$ cat config.mk
export PLATFORM = ihp-sg13g2
export DESIGN_NAME = sha2_msg_schedule
export DESIGN_NICKNAME = d
export VERILOG_FILES = /design/src/rtl/sha2_pkg.sv /design/src/rtl/sha2_small_sigma.sv /design/src/rtl/sha2_msg_schedule.sv
export SDC_FILE = /design/constraint.sdc
export NUM_CORES = 2
export LEC_CHECK = 0
export ABC_AREA = 1
export BUFFER_PORTS_ARGS = -buffer_cell sg13g2_buf_4
export CAP_MARGIN = 20
export CORE_MARGIN = 20
export CORE_UTILIZATION = 55
export CTS_BUF_LIST = sg13g2_buf_16
export DETAILED_ROUTE_END_ITERATION = 10
export GPL_ROUTABILITY_DRIVEN = 0
export HOLD_SLACK_MARGIN = 0.12
export PLACE_DENSITY_LB_ADDON = 0.05
export SLEW_MARGIN = 20
export SYNTH_ARGS = -nofsm -noshare
export SYNTH_HDL_FRONTEND = slang
export SYNTH_HIERARCHICAL = 1
export SYNTH_SLANG_ARGS = --single-unit
$ cat constraint.sdc
create_clock -name clk -period 13.4 [get_ports clk]
set_clock_uncertainty 0.1 [all_clocks]
set_input_delay 3.35 -clock clk [delete_from_list [all_inputs] [get_ports clk]]
set_output_delay 3.35 -clock clk [all_outputs]
set_load 0.05 [all_outputs]
$ cat src/rtl/sha2_pkg.sv
// Shared SHA-2 definitions: small-sigma rotate/shift amounts, schedule FSM states,
// and the word-width to round-count mapping used to reject illegal configurations.
package sha2_pkg;

  typedef enum logic {
    ST_IDLE   = 1'b0,
    ST_STREAM = 1'b1
  } state_e;

  // SHA-256 small sigmas: {rotr, rotr, shr}
  localparam int SIG256_S0_R1 = 7;
  localparam int SIG256_S0_R2 = 18;
  localparam int SIG256_S0_SH = 3;
  localparam int SIG256_S1_R1 = 17;
  localparam int SIG256_S1_R2 = 19;
  localparam int SIG256_S1_SH = 10;

  // SHA-512 small sigmas: {rotr, rotr, shr}
  localparam int SIG512_S0_R1 = 1;
  localparam int SIG512_S0_R2 = 8;
  localparam int SIG512_S0_SH = 7;
  localparam int SIG512_S1_R1 = 19;
  localparam int SIG512_S1_R2 = 61;
  localparam int SIG512_S1_SH = 6;

  // Returns 0 for an unsupported width so any ROUNDS value mismatches.
  function automatic int rounds_for(input int word_w);
    case (word_w)
      32:      return 64;
      64:      return 80;
      default: return 0;
    endcase
  endfunction

  // idx 0/1 select the rotate amounts, idx 2 the logical shift; sel picks sigma1.
  function automatic int sigma_const(input int word_w, input bit sel, input int idx);
    int c [3];
    if (word_w == 64) begin
      c = sel ? '{SIG512_S1_R1, SIG512_S1_R2, SIG512_S1_SH}
              : '{SIG512_S0_R1, SIG512_S0_R2, SIG512_S0_SH};
    end else begin
      c = sel ? '{SIG256_S1_R1, SIG256_S1_R2, SIG256_S1_SH}
              : '{SIG256_S0_R1, SIG256_S0_R2, SIG256_S0_SH};
    end
    return c[idx];
  endfunction

endpackage

$ cat src/rtl/sha2_small_sigma.sv
// Combinational SHA-2 small sigma (sigma0 when SEL=0, sigma1 when SEL=1)
// for 32- or 64-bit words.
module sha2_small_sigma
  import sha2_pkg::*;
#(
  parameter int WORD_W = 32,
  parameter bit SEL    = 1'b0
) (
  input  logic [WORD_W-1:0] i_x,
  output logic [WORD_W-1:0] o_y
);

  localparam int R1 = sigma_const(WORD_W, SEL, 0);
  localparam int R2 = sigma_const(WORD_W, SEL, 1);
  localparam int SH = sigma_const(WORD_W, SEL, 2);

  logic [WORD_W-1:0] w_rot1;
  logic [WORD_W-1:0] w_rot2;

  assign w_rot1 = (i_x >> R1) | (i_x << (WORD_W - R1));
  assign w_rot2 = (i_x >> R2) | (i_x << (WORD_W - R2));
  assign o_y    = w_rot1 ^ w_rot2 ^ (i_x >> SH);

endmodule

$ cat src/rtl/sha2_msg_schedule.sv
// SHA-256/512 message-schedule generator: loads a 16-word block and streams W[0..ROUNDS-1].
// Define SHA2_MSG_SCHED_PREFETCH_EN to add a one-block buffer for bubble-free back-to-back blocks.
module sha2_msg_schedule
  import sha2_pkg::*;
#(
  parameter int WORD_W = 32,
  parameter int ROUNDS = 64
) (
  input  logic                      clk,
  input  logic                      rst,
  input  logic [16*WORD_W-1:0]      block_i,
  input  logic                      block_valid_i,
  output logic                      block_ready_o,
  input  logic                      abort_i,
  output logic [WORD_W-1:0]         w_o,
  output logic [$clog2(ROUNDS)-1:0] w_round_o,
  output logic                      w_valid_o,
  input  logic                      w_ready_i,
  output logic                      w_last_o,
  output logic                      busy_o
);

  localparam int             RW     = $clog2(ROUNDS);
  localparam logic [RW-1:0]  T_LAST = RW'(ROUNDS - 1);
  localparam logic [RW-1:0]  T_PRE  = RW'(ROUNDS - 2);

  generate
    if (ROUNDS != rounds_for(WORD_W)) begin : g_bad_cfg
      $error("sha2_msg_schedule: WORD_W must be 32 (ROUNDS=64) or 64 (ROUNDS=80)");
    end
  endgenerate

  state_e            r_state;
  state_e            w_state_nxt;
  logic [WORD_W-1:0] r_w [16];
  logic [RW-1:0]     r_t;
  logic              r_last;

  logic              w_accept;
  logic              w_xfer;
  logic              w_last_xfer;
  logic              w_refill;
  logic              w_load;
  logic [16*WORD_W-1:0] w_load_src;
  logic [WORD_W-1:0] w_sig0;
  logic [WORD_W-1:0] w_sig1;
  logic [WORD_W-1:0] w_next;

`ifdef SHA2_MSG_SCHED_PREFETCH_EN
  logic [16*WORD_W-1:0] r_buf;
  logic                 r_full;
  logic                 w_buf_wr;

  assign w_refill   = r_full || w_accept;
  assign w_load_src = (r_state == ST_STREAM && r_full) ? r_buf : block_i;
  assign w_buf_wr   = (r_state == ST_STREAM) && w_accept && !w_last_xfer;
`else
  assign w_refill   = 1'b0;
  assign w_load_src = block_i;
`endif

  assign w_accept    = block_valid_i && block_ready_o;
  assign w_xfer      = w_valid_o && w_ready_i;
  assign w_last_xfer = w_xfer && (r_t == T_LAST);
  assign w_load      = ((r_state == ST_IDLE) && w_accept) || (w_last_xfer && w_refill);

  sha2_small_sigma #(.WORD_W(WORD_W), .SEL(1'b0)) u_sigma0 (.i_x(r_w[1]),  .o_y(w_sig0));
  sha2_small_sigma #(.WORD_W(WORD_W), .SEL(1'b1)) u_sigma1 (.i_x(r_w[14]), .o_y(w_sig1));

  assign w_next = w_sig1 + r_w[9] + w_sig0 + r_w[0];

  // NOTE: sequential state uses non-blocking assignments so every flop samples pre-edge values.
  always_ff @(posedge clk or posedge rst) begin
    if (rst) r_state <= ST_IDLE;
    else     r_state <= w_state_nxt;
  end

  // NOTE: each combinational output gets a default first so no path can infer a latch.
  always_comb begin
    w_state_nxt = r_state;
    if (abort_i) begin
      w_state_nxt = ST_IDLE;
    end else begin
      unique case (r_state)
        ST_IDLE:   if (w_accept) w_state_nxt = ST_STREAM;
        ST_STREAM: if (w_last_xfer && !w_refill) w_state_nxt = ST_IDLE;
      endcase
    end
  end

  always_comb begin
    block_ready_o = 1'b0;
    w_valid_o     = 1'b0;
    busy_o        = 1'b0;
    unique case (r_state)
      ST_IDLE: block_ready_o = !abort_i;
      ST_STREAM: begin
        w_valid_o = 1'b1;
        busy_o    = 1'b1;
`ifdef SHA2_MSG_SCHED_PREFETCH_EN
        block_ready_o = !r_full && !abort_i;
`endif
      end
    endcase
  end

  // NOTE: the shift register is reset because w_o must read zero during reset.
  always_ff @(posedge clk or posedge rst) begin
    if (rst) begin
      for (int i = 0; i < 16; i++) r_w[i] <= '0;
      r_t    <= '0;
      r_last <= 1'b0;
    end else if (abort_i) begin
      r_t    <= '0;
      r_last <= 1'b0;
    end else if (w_load) begin
      for (int i = 0; i < 16; i++) r_w[i] <= w_load_src[(15-i)*WORD_W +: WORD_W];
      r_t    <= '0;
      r_last <= 1'b0;
    end else if (w_xfer) begin
      for (int i = 0; i < 15; i++) r_w[i] <= r_w[i+1];
      r_w[15] <= w_next;
      r_t     <= w_last_xfer ? '0 : r_t + RW'(1);
      r_last  <= !w_last_xfer && (r_t == T_PRE);
    end
  end

`ifdef SHA2_MSG_SCHED_PREFETCH_EN
  // The buffer payload is only meaningful while r_full is set, so it carries no reset.
  always_ff @(posedge clk or posedge rst) begin
    if (rst) begin
      r_full <= 1'b0;
    end else if (abort_i) begin
      r_full <= 1'b0;
    end else if (w_load && r_state == ST_STREAM && r_full) begin
      r_full <= 1'b0;
    end else if (w_buf_wr) begin
      r_full <= 1'b1;
    end
  end

  always_ff @(posedge clk) begin
    if (w_buf_wr) r_buf <= block_i;
  end
`endif

  assign w_o       = r_w[0];
  assign w_round_o = r_t;
  assign w_last_o  = r_last;

endmodule

* Word level (Yosys, flattened, before mapping)
Index checks and enable logic that the tools add are counted.
** Storage, ports and cells
- Bits in registers :: 520
- Latch bits :: 0
- Memory bits (writable) :: 0
- ROM bits :: 0
- Input port bits :: 517
- Output and inout port bits :: 42
- Logic and storage cells :: 60
- Memories :: 0
** Operators by class
- Add/subtract/negate cells :: 4
- $mul :: 0
- Div/mod/pow operators :: 0
- Magnitude comparators :: 0
- Equal/unequal tests :: 2
- Shift-type cells :: 0
- Mux-type cells :: 15
- Bitwise logic cells :: 10
- Reductions and logical operators :: 10
** Operators by type and width (count)
- 512-bit 2-to-1 mux :: 2
- 32-bit adder :: 3
- 32-bit bitwise XOR :: 2
- 13-bit by 32-bit OR with 32-bit output :: 1
- 14-bit by 32-bit OR with 32-bit output :: 1
- 15-bit by 32-bit OR with 32-bit output :: 1
- 25-bit by 32-bit OR with 32-bit output :: 1
- 32-bit by 22-bit bitwise XOR with 32-bit output :: 1
- 32-bit by 29-bit bitwise XOR with 32-bit output :: 1
- 6-bit 2-to-1 mux :: 4
- 6-bit == test (second input constant) :: 2
- 1-bit 2-to-1 mux :: 8
- 6-bit by 1-bit adder with 6-bit output (second input constant) :: 1
- 1-bit logical AND :: 5
- 3-bit nonzero test :: 1
- 1-bit logical NOT :: 2
- 1-bit inverter :: 2
- 1-bit one-hot mux with 2 select lines :: 1
- 2-bit AND reduction :: 1
- 2-bit nonzero test :: 1

* Logic depth before layout (Yosys ltp)
- Depth after elaboration :: 8
- Depth in mapped cells :: 47
- Gate-level depth less buffers :: 46

* Modules after synthesis
Netlist, hierarchy kept.
** Modules (own cells, without submodules)
- sha2_msg_schedule :: instances 1, cells each 3417, area each 49832.3 um^2, sequential area each 25474.2 um^2
- sha2_small_sigma at u_sigma0 :: instances 1, cells each 212, area each 1827.1 um^2, sequential area each 0.0 um^2
- sha2_small_sigma at u_sigma1 :: instances 1, cells each 178, area each 1616.6 um^2, sequential area each 0.0 um^2

* Worst setup path before layout
Ideal clock, no wire load.
- Path kind :: in2out
- Start :: input port abort_i
- End :: output port block_ready_o
- Data arrival time :: 3.685 ns
- Required time :: 9.950 ns
- Path slack :: 6.265 ns
- Cell stages on the path :: 1
- Path buffers :: 0
- Path through :: nor2_1
** Between the ends
- Longest elaborated chain between the ends :: 2
** Ends and longest elaborated chain
- start: declaration :: RTL line sha2_msg_schedule.sv:14 : input logic abort_i,
- 1-bit logical NOT :: RTL line sha2_msg_schedule.sv:96 : ST_IDLE: block_ready_o = !abort_i;
- 1-bit 2-to-1 mux :: RTL line sha2_msg_schedule.sv:95 : unique case (r_state)
- end: declaration :: RTL line sha2_msg_schedule.sv:13 : output logic block_ready_o,
Every way passes these cells.

* Worst setup path in the final report
Same ends and word-level chain as after synthesis.

==> key figures <==
Power and ir drop
  • P_int: between 4 and 5 mW
  • P per Cell Area: 108 mW/mm²
  • Maximum VDD drop: around 6.9 mV
  • Net Sw Frac: 0.331
  • Clock network power share: 0.215
  • Logic pwr share: 0.364
  • Switch Pwr: between 2 and 2.5 mW
  • Leak: roughly 2300 nW
  • Seq pwr share: 0.420

Flow run
  • Maxcap violations: 0

Detailed routing
  • Routed Antenna Nets: 0
  • Post-route DRC: 0
  • Via density: 6.12
  • Wire per inst: 32.8 µm
  • DR iter-0 viols: 1,716
  • Drt pass-1 iters: 5
  • Final WL: 151,000 µm
  • Vias: ~28,000

Clocking
  • Num CTS Buffers: 82
  • H-tree level count: 4
  • Total clock sinks: 520
  • Later-pin clock latency in the skew report: ~0.34 ns
  • Root Driver: buf_16
  • CTS tree: built
  • Postcts setup bufs: 0
  • CTS Hold Bufs: 0
  • Cts repair resizes: 0
  • Clk pin slew, worst setup/hold paths: 0.02 ns
  • Clock tree buffer depth: 3

Min path
  • Worst Hold Class: register to register

Cells and area
  • Layout area overhead: 25.2%
  • Share of layout cells above drive strength 1: 0.154
  • Ant. Diodes: 0
  • # nets final: roughly 5,100
  • Core Util, Final: 0.700
  • Number of fillers in the final layout: 4,584

Setup path
  • Crit-path max FO: 4
  • Critical Path Start Type: primary input
  • Crit path required time: 9.95 ns
  • Critical Setup Path Class: primary input to output pin
  • Critical Path End Type: output pin
  • Crit path DAT: 3.65 ns

STA
  • RSZ-0062 raised after global routing: no
  • Final setup fails: 0
  • Pins Over Slew Limit: 0
  • Fin crit period: 7.10 ns
  • Pins over their fanout limit: 1
  • Worst Max-Slew Pin Slew: 0.373 ns
  • Fmax: between 100 and 150 MHz
  • Slew headroom: 0.851
  • Final Hold Fails: 0
  • Setup TNS: 0 ns
  • Final Cycle Share: 0.530
  • Final WS setup: 6.30 ns

GRT
  • Antenna violations before repair: 0
  • Tot GR Track Use: 0.156
  • Largest net degree at the start of global routing: 17
  • GRT overflow: 0
  • Vias in the first global route: 28,600
  • First-pass GRT wire length: 217,000 µm

Outcome
  • Violated checks: max-fanout violations
  • Outcome: finished, violations left

Yosys
  • Synth warnings: 5
  • Sequential element share of the synthesized area: 0.478
  • Flops & latches, synth: 520
  • Yosys cell types: 30
  • Cell count after synthesis: 3,807
  • Post-synth net total: 4,324
  • Post-synthesis cell area: 0.0533 mm²
  • Syn Area/Cell: 14.0 µm²

Die
  • Die Span Y: 351 µm
  • Core ar.: 0.0952 mm²
  • Cell row count: 81
  • Die X: 351 µm
  • Initial Util: 0.560
  • Ports: 559
  • Die ar.: 0.123 mm²
  • Tapcell count: 0

Placed design
  • I/O Buffers: 558
  • DP Worst Slack: about 6.3 ns
  • Detail Placement HPWL: 126,000 µm
[Yosys cell counts]
cell | count | area share
a21o_1 | 24 | 0.0057
a21oi_1 | 586 | 0.10
a21oi_2 | 1 | 0.00027
a221oi_1 | 2 | 0.00054
a22oi_1 | 294 | 0.060
and2_1 | 2 | 0.00034
and3_1 | 1 | 0.00024
buf_1 | 266 | 0.036
buf_2 | 1 | 0.00017
buf_8 | 11 | 0.0049
dfrbpq_1 | 520 | 0.48
inv_1 | 407 | 0.042
inv_2 | 2 | 0.00027
inv_4 | 7 | 0.0014
nand2_1 | 815 | 0.11
nand2_2 | 39 | 0.0080
nand2b_1 | 31 | 0.0053
nand2b_2 | 3 | 0.00082
nand3_1 | 84 | 0.014
nand3b_1 | 3 | 0.00072
nand4_1 | 1 | 0.00020
nor2_1 | 252 | 0.034
nor2_2 | 1 | 0.00020
nor2b_1 | 29 | 0.0049
nor2b_2 | 1 | 0.00024
nor3_1 | 6 | 0.0010
o21ai_1 | 235 | 0.040
or2_1 | 4 | 0.00068
xnor2_1 | 134 | 0.037
xor2_1 | 45 | 0.012
[area by class of cell]
| type | count | area (µm²) | area share |
|---|---|---|---|
| multi-input cells | 2593 | 23300 | 0.349 |
| clock buffers | 97 | 4400 | 0.0660 |
| repair buffers | 987 | 11200 | 0.168 |
| inverters | 416 | 2310 | 0.0346 |
| flip-flops and latches | 520 | 25500 | 0.382 |
[flip-flops by register name, summed over array words and instances (netlist names)]
signal / cells
w_o: 32
r_w: 480
r_state: 1
w_last_o: 1
w_round_o: 6
[per-layer routing]
| metal | vias up | global-route usage | share of wire | wire (µm) |
|---|---|---|---|---|
| Metal1 | 14500 | - | - | - |
| Metal3 | 748 | 0.299 | 0.53 | 80100 |
| Metal2 | 12900 | 0.324 | 0.43 | 65200 |
| Metal4 | 24 | 0.00123 | 0.035 | 5310 |
| Metal5 | - | 0.00141 | 0.0038 | 578 |
[cells by family (layout without fill, tap and decap cells)]
group	after synthesis	in the layout	synth area share
compound gates	1142	1142	0.206
xor+xnor	179	179	0.0488
flops	520	520	0.478
buf+inv	694	1500	0.0846
simple gates	1272	1272	0.182
[layout by cell type (no fill, tap or decap), types with 2 or more instances in the layout]
cell / n
a21o_1: 24
a21oi_1: 586
a221oi_1: 2
a22oi_1: 294
and2_1: 2
buf_1: 429
buf_16: 97
buf_4: 558
dfrbpq_1: 520
inv_1: 407
inv_2: 2
inv_4: 7
nand2_1: 815
nand2_2: 39
nand2b_1: 31
nand2b_2: 3
nand3_1: 84
nand3b_1: 3
nor2_1: 252
nor2b_1: 29
nor3_1: 6
o21ai_1: 235
or2_1: 4
xnor2_1: 134
xor2_1: 45
[per-stage QoR]
stage / hold WS, ns / instances / power (mW) / area [µm²]
after floorplan: 0.169 / 3807 / 4.90 / 53300
after global placement: 0.178 / 4516 / 5.54 / 62300
after global routing: 0.199 / 4613 / 7.54 / 66700
final: 0.188 / 4613 / 7.18 / 66700
after detailed placement: 0.183 / 4516 / 5.60 / 62300
after CTS: 0.190 / 4613 / 7.14 / 66700
[power groups by stage]
stage / logic, mW / clock network (mW) / registers [mW]
after floorplan: 1.97 / 0 / 2.93
after global placement: 2.53 / 0 / 3.02
after detailed placement: 2.58 / 0 / 3.02
after CTS: 2.59 / 1.54 / 3.01
after global routing: 2.88 / 1.60 / 3.05
final: 2.62 / 1.55 / 3.01
[worst paths after layout]
path                            endpoint  cells after the start     start  slack, ns
min reg2reg                     r_w[267]                      2  r_w[267]       0.19
max reg2reg                      r_w[31]                     42  r_w[452]       9.59
min                             r_w[267]                      2  r_w[267]       0.19
min in group asynchronous       r_w[333]                      2       rst       3.26
max                        block_ready_o                      3   abort_i       6.30
max in group asynchronous        r_w[19]                     10       rst       7.98
[critical path, cell delays in order]
cell and delay [ns]:
buf_4 0.06, nor2_1 0.09, buf_4 0.15
Power figures use the tool's default switching activity.
